`src/rtl/bcd_divider_if.sv`:
```
// rtl/bcd_divider_if.sv - request/result bundle for bcd_divider (optional BCD_DIV_BIN_OUT_EN adds quotient_bin)
interface bcd_divider_if;
    logic       start;
    logic [7:0] dividend;
    logic [3:0] divisor;
    logic [7:0] quotient;
    logic [3:0] remainder;
    logic       busy;
    logic       done;
    logic       err;
`ifdef BCD_DIV_BIN_OUT_EN
    logic [6:0] quotient_bin;
`endif

    // Requester side: drives the operands, observes the result
    modport master (
        output start, dividend, divisor,
        input  quotient, remainder, busy, done, err
`ifdef BCD_DIV_BIN_OUT_EN
        , input quotient_bin
`endif
    );

    // Divider side: samples the operands, drives the result
    modport slave (
        input  start, dividend, divisor,
        output quotient, remainder, busy, done, err
`ifdef BCD_DIV_BIN_OUT_EN
        , output quotient_bin
`endif
    );
endinterface

```
`src/rtl/bcd_divider.sv`:
```
// rtl/bcd_divider.sv - 2-digit by 1-digit BCD divider by repeated subtraction (optional BCD_DIV_BIN_OUT_EN binary quotient)
module bcd_divider (
    input  logic          clk,
    input  logic          rst_n,
    bcd_divider_if.slave  bus
);

    typedef enum logic [1:0] {
        S_IDLE  = 2'd0,
        S_CHECK = 2'd1,
        S_SUB   = 2'd2,
        S_DONE  = 2'd3
    } state_t;

    state_t     r_state;
    state_t     w_next;

    logic [7:0] r_dividend;
    logic [3:0] r_divisor;
    logic [6:0] r_work;
    logic [7:0] r_quot;
    logic [3:0] r_rem;
    logic       r_err;
`ifdef BCD_DIV_BIN_OUT_EN
    logic [6:0] r_qbin;
`endif

    logic       w_busy;
    logic       w_done;
    logic       w_dvd_bad;
    logic       w_dvs_bad;
    logic       w_any_bad;
    logic       w_ge;
    logic [6:0] w_tens7;
    logic [6:0] w_work_init;
    logic [7:0] w_quot_inc;

    // Operand validity: any nibble above 9 is not BCD; divisor 0 is undefined
    assign w_dvd_bad = (r_dividend[7:4] > 4'd9) || (r_dividend[3:0] > 4'd9);
    assign w_dvs_bad = (r_divisor > 4'd9) || (r_divisor == 4'd0);
    assign w_any_bad = w_dvd_bad || w_dvs_bad;

    // tens*10 + units built from shifts so no multiplier is needed
    assign w_tens7     = {3'b000, r_dividend[7:4]};
    assign w_work_init = (w_tens7 << 3) + (w_tens7 << 1) + {3'b000, r_dividend[3:0]};

    assign w_ge = (r_work >= {3'b000, r_divisor});

    // Decimal increment of the quotient; saturates at 99 although valid operands never reach past it
    always_comb begin
        w_quot_inc = r_quot;
        if (r_quot != 8'h99) begin
            if (r_quot[3:0] == 4'd9) begin
                w_quot_inc = {r_quot[7:4] + 4'd1, 4'd0};
            end else begin
                w_quot_inc = {r_quot[7:4], r_quot[3:0] + 4'd1};
            end
        end
    end

    // State register; reset aborts any operation in flight
    always_ff @(posedge clk or negedge rst_n) begin
        if (!rst_n) begin
            r_state <= S_IDLE;
        end else begin
            r_state <= w_next;
        end
    end

    // Next-state and Moore status outputs
    always_comb begin
        w_next = r_state;
        w_busy = 1'b0;
        w_done = 1'b0;
        case (r_state)
            S_IDLE: begin
                if (bus.start) begin
                    w_next = S_CHECK;
                end
            end
            S_CHECK: begin
                w_busy = 1'b1;
                w_next = w_any_bad ? S_DONE : S_SUB;
            end
            S_SUB: begin
                w_busy = 1'b1;
                if (!w_ge) begin
                    w_next = S_DONE;
                end
            end
            S_DONE: begin
                w_done = 1'b1;
                w_next = S_IDLE;
            end
            default: begin
                w_next = S_IDLE;
            end
        endcase
    end

    // Datapath: operand latch, validity check, subtract/count loop, result hold
    always_ff @(posedge clk or negedge rst_n) begin
        if (!rst_n) begin
            r_dividend <= 8'h00;
            r_divisor  <= 4'h0;
            r_work     <= 7'd0;
            r_quot     <= 8'h00;
            r_rem      <= 4'h0;
            r_err      <= 1'b0;
`ifdef BCD_DIV_BIN_OUT_EN
            r_qbin     <= 7'd0;
`endif
        end else begin
            case (r_state)
                S_IDLE: begin
                    if (bus.start) begin
                        r_dividend <= bus.dividend;
                        r_divisor  <= bus.divisor;
                        r_quot     <= 8'h00;
                        r_err      <= 1'b0;
`ifdef BCD_DIV_BIN_OUT_EN
                        r_qbin     <= 7'd0;
`endif
                    end
                end
                S_CHECK: begin
                    if (w_any_bad) begin
                        r_quot <= {(w_dvd_bad ? 4'hF : 4'h0), (w_dvs_bad ? 4'hF : 4'h0)};
                        r_rem  <= 4'hF;
                        r_err  <= 1'b1;
`ifdef BCD_DIV_BIN_OUT_EN
                        r_qbin <= 7'h7F;
`endif
                    end else begin
                        r_work <= w_work_init;
                    end
                end
                S_SUB: begin
                    if (w_ge) begin
                        r_work <= r_work - {3'b000, r_divisor};
                        r_quot <= w_quot_inc;
`ifdef BCD_DIV_BIN_OUT_EN
                        r_qbin <= r_qbin + 7'd1;
`endif
                    end else begin
                        // Working remainder is below the divisor, so it fits one BCD digit
                        r_rem <= r_work[3:0];
                    end
                end
                default: begin
                end
            endcase
        end
    end

    assign bus.quotient  = r_quot;
    assign bus.remainder = r_rem;
    assign bus.err       = r_err;
    assign bus.busy      = w_busy;
    assign bus.done      = w_done;
`ifdef BCD_DIV_BIN_OUT_EN
    assign bus.quotient_bin = r_qbin;
`endif

endmodule

```
`src/flat_wrapper.sv`:
```
// flat-port wrapper written by rule: the top's interface ports become plain ports
module bcd_divider_flat 
  (clk, rst_n, bus_start, bus_dividend, bus_divisor, bus_quotient, bus_remainder, bus_busy, bus_done, bus_err);
  bcd_divider_if bus_i ();
  input  logic clk;
  input  logic rst_n;
  input wire logic [$bits(bus_i.start)-1:0] bus_start;
  input wire logic [$bits(bus_i.dividend)-1:0] bus_dividend;
  input wire logic [$bits(bus_i.divisor)-1:0] bus_divisor;
  output wire logic [$bits(bus_i.quotient)-1:0] bus_quotient;
  output wire logic [$bits(bus_i.remainder)-1:0] bus_remainder;
  output wire logic [$bits(bus_i.busy)-1:0] bus_busy;
  output wire logic [$bits(bus_i.done)-1:0] bus_done;
  output wire logic [$bits(bus_i.err)-1:0] bus_err;
  assign bus_i.start = bus_start;
  assign bus_i.dividend = bus_dividend;
  assign bus_i.divisor = bus_divisor;
  assign bus_quotient = bus_i.quotient;
  assign bus_remainder = bus_i.remainder;
  assign bus_busy = bus_i.busy;
  assign bus_done = bus_i.done;
  assign bus_err = bus_i.err;
  bcd_divider u_core (.clk(clk), .rst_n(rst_n), .bus(bus_i));
endmodule
```
`config.mk`:
```
export PLATFORM = asap7
export DESIGN_NAME = bcd_divider_flat
export DESIGN_NICKNAME = d
export VERILOG_FILES = /design/src/rtl/bcd_divider_if.sv /design/src/rtl/bcd_divider.sv /design/src/flat_wrapper.sv
export SDC_FILE = /design/constraint.sdc
export NUM_CORES = 1
export LEC_CHECK = 0
export BUFFER_PORTS_ARGS = -buffer_cell BUFx2_ASAP7_75t_R
export CAP_MARGIN = 25
export CORE_ASPECT_RATIO = 1.2
export CORE_MARGIN = 1
export CORE_UTILIZATION = 53
export CORNER = TC
export DETAILED_ROUTE_END_ITERATION = 7
export PLACE_DENSITY = 0.78
export SETUP_SLACK_MARGIN = 30.0
export SLEW_MARGIN = 20
export SYNTH_ARGS = -nofsm -noshare
export SYNTH_HDL_FRONTEND = slang
export SYNTH_SLANG_ARGS = --single-unit
```
`constraint.sdc`:
```
# times in ps, capacitances in fF
create_clock -name clk -period 375 [get_ports clk]
set_input_delay 37.5 -clock clk [delete_from_list [all_inputs] [get_ports clk]]
set_output_delay 37.5 -clock clk [all_outputs]
set_load 10 [all_outputs]
```
==> results of run 1 <==
==> cells in the mapped netlist, types with 4 or more instances <==
cell type,number,area (um2)
AO21x2,6,0.6124
OR3x1,8,0.6998
OA211x2,4,0.4666
XNOR2x2,5,0.8019
AOI21x1,14,1.633
NAND2x1,12,1.050
OAI21x1,8,0.9331
BUFx6f,4,0.5832
AND2x2,8,0.6998
AO21x1,25,2.187
BUFx2,5,0.3645
DFFASRHQNx1,34,12.89
AND3x1,7,0.6124
OA21x2,14,1.429
OR4x1,7,0.7144
AO32x1,4,0.4666
FAx1,4,0.8165
NOR2x1,16,1.400
INVx1,29,1.268
==> logic make-up after synthesis <==
family	count (synthesis)
XOR/XNOR	8
adder cells (fa/ha/maj)	7
AND/OR/NAND/NOR	62
flip-flops	34
buffers and inverters	44
other	1
AO/OA/AOI/OAI	78
==> sequential cells by signal, indices dropped and copies added (netlist names) <==
register              flops
u_core.r_divisor          4
u_core.r_dividend         8
u_core.bus.remainder      4
u_core.r_state            2
u_core.bus.err            1
u_core.bus.quotient       8
u_core.r_work             7
==> path summary, 6_finish.rpt <==
kind | endpoint | slack, ps | start | depth (start not counted)
hold / removal | u_core.r_dividend[6] | 2 | bus_dividend[6] | 2
min in group asynchronous | u_core.bus.quotient[1] | 8 | rst_n | 1
hold reg to reg | u_core.bus.remainder[1] | 57 | u_core.bus.remainder[1] | 1
max in group asynchronous | u_core.r_divisor[0] | 333 | rst_n | 1
setup / recovery | u_core.r_work[5] | 30 | u_core.r_dividend[6] | 8
setup reg to reg | u_core.r_work[5] | 30 | u_core.r_dividend[6] | 8
==> power by group through the flow <==
stage | combinational, W | clock, W | sequential [W]
floorplan | 0.000562 | 0 | 0.000231
global route | 0.000668 | 0.0000556 | 0.000245
global placement | 0.000598 | 0 | 0.000245
detailed placement | 0.000602 | 0 | 0.000247
CTS | 0.000620 | 0.0000535 | 0.000242
finish | 0.000639 | 0.0000526 | 0.000240
==> through the flow <==
| step | hold WS (ps) | setup slack [ps] | power (W) | instance area [um2] | cells |
|---|---|---|---|---|---|
| after floorplan | 16.34 | 10.65 | 0.0007931 | 33.40 | 267 |
| after global placement | 57.05 | 23.57 | 0.0008429 | 36.87 | 355 |
| after detailed placement | 58.65 | 18.51 | 0.0008490 | 36.87 | 355 |
| after CTS | 1.480 | 20.66 | 0.0009148 | 37.70 | 365 |
| after global routing | 0.4219 | 16.35 | 0.0009678 | 38.67 | 377 |
| final | 1.982 | 30.27 | 0.0009315 | 38.67 | 377 |
==> layer usage <==
layer | vias to the layer above | track usage, % | wire (um)
M1 | 904 | - | -
M2 | 1270 | 16.62 | 200
M3 | 126 | 16.12 | 299
M4 | 23 | 2.373 | 48
M5 | 0 | 2.588 | 20
M6 | 0 | 0 | 0
M7 | - | 0 | 0
==> layout make-up <==
| cell class | instances | area, um2 |
|---|---|---|
| clock buffers | 7 | 0.5103 |
| fillers | 336 | 20.09 |
| inverters | 32 | 1.502 |
| multi-input cells | 155 | 16.29 |
| flip-flops and latches | 34 | 12.89 |
| well taps | 62 | 1.808 |
| tie cells | 34 | 1.487 |
| repair buffers | 53 | 4.184 |
==> cells in the final DEF, fill, tap and decap left out <==
cell and instances:
OAI21x1 8, AO21x2 6, OA21x2 14, AND4x1 2, FAx1 4, DFFASRHQNx1 34
OA211x2 4, BUFx2 42, OR3x1 8, AO21x1 25, XNOR2x2 5, BUFx3 17
AO32x1 4, MAJx2 3, AND3x1 7, OR4x1 7, BUFx6f 1, AOI22x1 2
TIEHIx1 34, INVx1 29, XOR2x2 3, INVx3 2, AND2x2 8, NOR2x1 16
INVx4 1, NAND2x1 12, AOI21x1 14, OR2x2 2, OA31x2 1
==> repair_timing <==
item,in CTS,in global routing
setup endpoints to repair,5,3
pin swaps,2,2
setup buffers,3,6
hold endpoints to repair,0,6
hold buffers,0,6
==> worst reg2reg max path: stages, from the launching register on <==
cell and delay (ps):
DFFASRHQNx1 75, FAx1 61, INVx1 19, NOR2x1 22
FAx1 42, XNOR2x2 47, OR3x1 28, AO21x1 20
AO32x1 28
==> impl_metrics.tcl, run 1 <==
set metrics [dict create \
    status "finished clean" \
    p_leak_nw 25.95 \
    worstSetupPathType "reg2reg" \
    first_global_vias 2189 \
    rsz0062_at_grt "true" \
    gr-total-overflow 0 \
    critPathLaunchType "flop" \
    cp_data_arrival_time_ps 392 \
    slew_headroom_pct 53.98 \
    ys_warn_count 1 \
    routed_wl_um 568 \
    synth-seq-cells 34 \
    p_switching_w 0.0004375 \
    layout-drive-gt1-share_pct 34.60 \
    diodes 0 \
    async_flop_share_pct 100.0 \
    coreArea_um2 58.76 \
    synth_comb_area_leader "compound AO/OA/AOI/OAI gates" \
    detailedRoute.firstPassIterationCount 2 \
    pwr-share-comb_pct 68.6 \
    grt_max_degree 35 \
    cts_tree "done" \
    hold_violations 0 \
    antenna_left 0 \
    start_util_pct 54.39 \
    post-route-util_pct 65.81 \
    synth_compound_area_share_pct 25.78 \
    irDropWorstVdd_uv 4251 \
    p_clk_share_pct 5.6 \
    htree_levels 2 \
    drc 0 \
    die-height_um 10.51 \
    swShare_pct 46.97 \
    cp_max_fo 3 \
    final_nets 334 \
    fin_crit_ps 344.7 \
    slew_viol_final 0 \
    wl_per_cell_um 1.507 \
    synth-simple-area-share_pct 17.38 \
    ys.flop_type "DFFASRHQNx1" \
    clockBufferDepth 2 \
    synth_xor_area_share_pct 4.015 \
    synth.distinct_cells 30 \
    intPower_w 0.0004940 \
    yosysSeqAreaShare_pct 40.33 \
    path_delay_family "adder cells" \
    fin_crit_sh_pct 91.93 \
    cts_resized 0 \
    clk_latency_ps 51 \
    clk_pin_slew_ps 30 \
    cp_slowest_cell "DFFASRHQNx1" \
    worst_ep_required_time_ps 423 \
    worst_pin_slew_ps 147.3 \
    core.rowCount 31 \
    cts_made_buffers 5 \
    max_stage_delay_ps 75 \
    final.setup_skew_ps 4.974 \
    cap_violations 0 \
    fmax_ghz 2.901 \
    io_buffers 29 \
    place_congestion 0.5324 \
    via_count 2323 \
    hold_class "in2reg" \
    synth_area_per_cell_um2 0.1366 \
    end_kind "flop" \
    io_pins 30 \
    syn_area_um2 31.96 \
    cts.sinks 34 \
    tns_ps 0 \
    crit_buf_inv 1 \
    fp.dieW_um 9.088 \
    setup_viol 0 \
    grt_usage_pct 7.733 \
    cts_root_buf "BUFx2" \
    crit_path_frequent_cell "FAx1" \
    drt_iter0_drc 81 \
    crit_chain "FAx1 > INVx1 > NOR2x1 > FAx1 > XNOR2x2 > OR3x1 > AO21x1 > AO32x1" \
    routed_via_density 6.162 \
    dp_hpwl_um 420.5 \
    syn_to_final_growth_pct 20.99 \
    seqPwrFrac_pct 25.8 \
    grt_pass1_wl_um 945 \
    powerDensity_nw_per_um2 24090 \
    synth_fa_ha_area_share_pct 3.786 \
    die_area_um2 95.48 \
    synthCells 234 \
]
Power figures use the tool's default switching activity.
==> run 2, diff against run 1 <==
--- a/config.mk
+++ b/config.mk
@@ -12,6 +12,7 @@
 export CORE_UTILIZATION = 53
 export CORNER = TC
 export DETAILED_ROUTE_END_ITERATION = 7
+export HOLD_SLACK_MARGIN = 8.0
 export PLACE_DENSITY = 0.78
 export SETUP_SLACK_MARGIN = 30.0
 export SLEW_MARGIN = 20
==> impl_metrics.tcl, run 2 (synthesis gave the netlist of run 1 again) <==
set metrics [dict create \
    slew_headroom_pct 54.11 \
    hold_violations 0 \
    cp_slowest_cell "DFFASRHQNx1" \
    tns_ps 0 \
    syn_to_final_growth_pct 22.36 \
    start_util_pct 54.39 \
    routed_via_density 6.128 \
    worst_pin_slew_ps 146.8 \
    crit_chain "FAx1 > INVx1 > NOR2x1 > FAx1 > XNOR2x2 > OR3x1 > AO21x1 > AO32x1" \
    cap_violations 0 \
    final.setup_skew_ps 5.104 \
    worst_ep_required_time_ps 424 \
    fin_crit_sh_pct 91.87 \
    layout_commonest_cell "BUFx2" \
    final_nets 340 \
    clk_pin_slew_ps 32 \
    post-route-cell-area_um2 39.10 \
    grt_usage_pct 7.911 \
    cp_max_fo 3 \
    grt_pass1_wl_um 966 \
    coreArea_um2 58.76 \
    p_leak_nw 26.36 \
    detailedRoute.firstPassIterationCount 4 \
    post-route-util_pct 66.55 \
    core.rowCount 31 \
    routed_wl_um 578 \
    io_buffers 29 \
    grt_max_degree 35 \
    worstSetupPathType "reg2reg" \
    clk_latency_ps 51 \
    crit_path_frequent_cell "FAx1" \
    wl_per_cell_um 1.509 \
    cts_made_buffers 5 \
    cts_root_buf "BUFx2" \
    drt_iter0_drc 88 \
    rsz0062_at_grt "true" \
    n_fill_cell 325 \
    status "finished clean" \
    dp_hpwl_um 420.5 \
    irDropWorstVdd_uv 4232 \
    first_global_vias 2232 \
    place_area_um2 36.87 \
    place_congestion 0.5324 \
    die-height_um 10.51 \
    dp_slack_ps 18.51 \
    diodes 0 \
    slew_viol_final 0 \
    fin_crit_ps 344.5 \
    htree_levels 2 \
    gr-total-overflow 0 \
    crit_buf_inv 1 \
    drc 0 \
    finalWorstSetupSlack_ps 30.47 \
    antenna_left 0 \
    powerDensity_nw_per_um2 23870 \
    path_delay_family "adder cells" \
    cts.sinks 34 \
    seq_area_um2 12.89 \
    fmax_ghz 2.903 \
    final_cell_mix "BUFx2 (48), DFFASRHQNx1 (34), TIEHIx1 (34)" \
    via_count 2347 \
    fp.dieW_um 9.088 \
    clockBufferDepth 2 \
    layout-drive-gt1-share_pct 35.83 \
    die_area_um2 95.48 \
    multi_input_area_um2 16.29 \
    hold_ws_ps 7.063 \
    cts_tree "done" \
    cts_resized 0 \
    setup_viol 0 \
    cp_data_arrival_time_ps 393 \
    end_kind "flop" \
    critPathLaunchType "flop" \
    hold_class "in2async" \
    io_pins 30 \
    max_stage_delay_ps 77 \
]
[run 2: cell count changes in the layout (fill, tap and decap cells not counted)]
cell,change
BUFx2,+6
[run 2: timing repair]
action	in CTS	in global routing
hold buffers	12	0
pin swaps	2	2
endpoints found under the setup margin	5	4
setup buffers	3	6
endpoints found under the hold margin	12	0
[run 2: where the power goes]
group,internal (W),switching [W],total (W)
Sequential,0.000178,0.0000629,0.000240
Combinational,0.000298,0.000342,0.000640
Clock,0.0000188,0.0000339,0.0000527
[run 2: path summary, 6_finish.rpt]
check,start,endpoint,slack (ps),cells past startpoint
setup / recovery,u_core.r_dividend[3],u_core.r_work[5],30,8
hold reg to reg,u_core.bus.remainder[1],u_core.bus.remainder[1],56,1
hold / removal,rst_n,u_core.bus.quotient[1],7,1
min in group clk,bus_dividend[1],u_core.r_dividend[1],20,3
max in group asynchronous,rst_n,u_core.r_divisor[2],333,1
setup reg to reg,u_core.r_dividend[3],u_core.r_work[5],30,8
[run 2: routing by layer]
metal | wire (um) | share of wire, % | global-route usage, % | up-vias
M1 | - | - | - | 916
M2 | 199 | 34 | 16.83 | 1283
M3 | 311 | 54 | 16.78 | 125
M4 | 47 | 8.1 | 2.373 | 23
M5 | 19 | 3.3 | 2.499 | 0
M6 | 0 | 0 | 0 | 0
M7 | 0 | 0 | 0 | -
[run 2: metrics by stage]
stage | total power [W] | cells
finish | 0.0009335 | 383
global route | 0.0009689 | 383
CTS | 0.0009168 | 377
detailed placement | 0.0008490 | 355
global placement | 0.0008429 | 355
floorplan | 0.0007931 | 267
[run 2: area by class of cell]
cell class | count | area share (%)
Inverter | 32 | 3.840
Multi-Input combinational cell | 155 | 41.65
Sequential cell | 34 | 32.96
Timing Repair Buffer | 59 | 11.82
Tie cell | 34 | 3.803
Tap cell | 62 | 4.623
Clock buffer | 7 | 1.305
==> run 3, diff against run 2 <==
--- a/config.mk
+++ b/config.mk
@@ -5,15 +5,16 @@
 export SDC_FILE = /design/constraint.sdc
 export NUM_CORES = 1
 export LEC_CHECK = 0
+export ABC_AREA = 1
 export BUFFER_PORTS_ARGS = -buffer_cell BUFx2_ASAP7_75t_R
 export CAP_MARGIN = 25
 export CORE_ASPECT_RATIO = 1.2
 export CORE_MARGIN = 1
-export CORE_UTILIZATION = 53
+export CORE_UTILIZATION = 54
 export CORNER = TC
 export DETAILED_ROUTE_END_ITERATION = 7
 export HOLD_SLACK_MARGIN = 8.0
-export PLACE_DENSITY = 0.78
+export PLACE_DENSITY = 0.79
 export SETUP_SLACK_MARGIN = 30.0
 export SLEW_MARGIN = 20
 export SYNTH_ARGS = -nofsm -noshare
==> impl_metrics.tcl, run 3 <==
set metrics [dict create \
    core.rowCount 32 \
    fmax_ghz 3.040 \
    drc 0 \
    cts_made_buffers 5 \
    layout_commonest_cell "BUFx2" \
    cts_root_buf "BUFx2" \
    reg2reg_to "u_core.r_work[5]" \
    seq_area_um2 12.89 \
    hold_class "in2async" \
    rsz0062_at_grt "false" \
    diodes 0 \
    routed_wl_um 623 \
    rrSetupSlack_ps 46 \
    async_flop_share_pct 100.0 \
    synth_top_area_share_pct 36.13 \
    multi_input_area_um2 19.65 \
    syn_to_final_growth_pct 21.54 \
    synth.distinct_cells 30 \
    drt_iter0_drc 31 \
    io_buffers 29 \
    ys.flop_type "DFFASRHQNx1" \
    final_cell_mix "BUFx2 (47), OAI21x1 (40), DFFASRHQNx1 (34), TIEHIx1 (34), NAND2x1 (31)" \
    max_stage_delay_ps 67 \
    slew_viol_final 0 \
    wl_m2_um 220 \
    path_delay_family "simple AND/OR/NAND/NOR gates" \
    cts_tree "done" \
    cp_max_fo 4 \
    reg2regPathDepth 11 \
    cp_slowest_cell "DFFASRHQNx1" \
    detailedRoute.firstPassIterationCount 3 \
    fin_crit_sh_pct 87.72 \
    wl_per_cell_um 1.512 \
    yosysSeqAreaShare_pct 36.13 \
    n_fill_cell 349 \
    dp_hpwl_um 481.6 \
    synthCells 259 \
    crit_path_frequent_cell "NOR2x1" \
    cp_data_arrival_time_ps 362 \
    highest_layer "M5" \
    setup_viol 0 \
    yosysTopAreaCell "DFFASRHQNx1" \
    final.setup_skew_ps 4.809 \
    slew_headroom_pct 50.30 \
    routed_via_density 5.789 \
    wl_m3_um 341 \
    antenna_left 0 \
    ys_warn_count 1 \
    status "finished clean" \
    cts.sinks 34 \
    crit_buf_inv 2 \
    fp.dieW_um 9.420 \
    wl_m4_um 45 \
    crit_chain "INVx1 > NOR2x1 > FAx1 > BUFx3 > NOR2x1 > NOR2x1 > AOI21x1 > NAND2x1 > XOR2x2 > OA21x2 > OAI21x1" \
    ys_top_cells_by_count "OAI21x1 (40), DFFASRHQNx1 (34), NAND2x1 (31), INVx1 (30), OA21x2 (21)" \
    final_nets 366 \
    synth-seq-cells 34 \
    die-height_um 10.90 \
    io_pins 30 \
    reg2reg_from "u_core.r_work[0]" \
    start_util_pct 56.23 \
    worst_ep_required_time_ps 408 \
    synth.most_common_cell "OAI21x1" \
    tns_ps 0 \
    yosys-top-cells-area "DFFASRHQNx1 (36%), OAI21x1 (13%), NAND2x1 (7.6%)" \
    place_congestion 0.5731 \
    grt_usage_pct 7.951 \
    hold_violations 0 \
    critPathLaunchType "flop" \
    grt_max_degree 35 \
    grt_pass1_wl_mm 1.045 \
    clk_pin_slew_ps 32 \
    clockBufferDepth 2 \
    synth_area_per_cell_um2 0.1377 \
    coreArea_um2 63.45 \
    end_kind "flop" \
    layout-drive-gt1-share_pct 36.78 \
    setup.worst_path.start "u_core.r_work[0]" \
    syn_area_um2 35.68 \
    gr-total-overflow 0 \
    die_area_um2 102.7 \
    htree_levels 2 \
    clk_latency_ps 52 \
    cap_violations 0 \
    worst_pin_slew_ps 159.0 \
    via_count 2385 \
    worstSetupPathType "reg2reg" \
    first_global_vias 2288 \
    fin_crit_ps 329.0 \
]
## run 3: logic make-up (layout without fill, tap and decap cells)
kind of cell | after synthesis | after routing | share of synthesized area [%]
XOR/XNOR | 15 | 15 | 6.743
AO/OA/AOI/OAI | 81 | 81 | 25.05
AND/OR/NAND/NOR | 72 | 72 | 20.64
flip-flops | 34 | 34 | 36.13
other | 1 | 34 | 0.1226
adder cells (fa/ha/maj) | 5 | 5 | 2.656
buffers and inverters | 51 | 107 | 8.664
## run 3: what timing repair did
action / in CTS / in global routing
pin swaps: 1 / 3
resized for setup: 0 / 0
endpoints found under the setup margin: 1 / 9
setup buffers: 1 / 6
endpoints found under the hold margin: 12 / 0
hold buffers: 12 / 0
## run 3: cell type report
class / instances / share of cell area [%]
repair buffers: 59 / 10.79
inverters: 40 / 4.539
multi-input cells: 173 / 45.33
well taps: 64 / 4.304
flip-flops and latches: 34 / 29.72
clock buffers: 8 / 1.883
tie cells: 34 / 3.430
## run 3: worst max path at each step
stage	to	slack [ps]	cells after the start
floorplan	u_core.r_work[5]	43	10
global placement	u_core.r_work[5]	36	11
detailed placement	u_core.r_work[5]	28	11
CTS	u_core.bus.remainder[3]	33	9
global route	u_core.r_work[5]	32	9
finish	u_core.r_work[5]	46	11
## run 3: stage by stage
stage               worst slack [ps]  cells  cell area (um2)  hold WS (ps)  utilization, %
floorplan                      43.09    292            37.12         16.34               -
global placement               35.93    385            40.94         56.79           64.52
detailed placement             28.22    385            40.94         57.49           64.52
CTS                            33.27    406            42.72         9.054           67.33
global route                   31.58    412            43.36         9.002           68.34
finish                         46.03    412            43.36         4.267           68.34
## run 3: metal layers
layer	up-vias	global-route usage [%]
M5	0	1.946
M3	87	17.05
M7	-	0
M4	16	2.536
M6	0	0
M2	1325	16.90
M1	957	-
Power of run 3 is not shown: default switching activity piles up to over one toggle a cycle in this logic, so the estimate is an artifact.
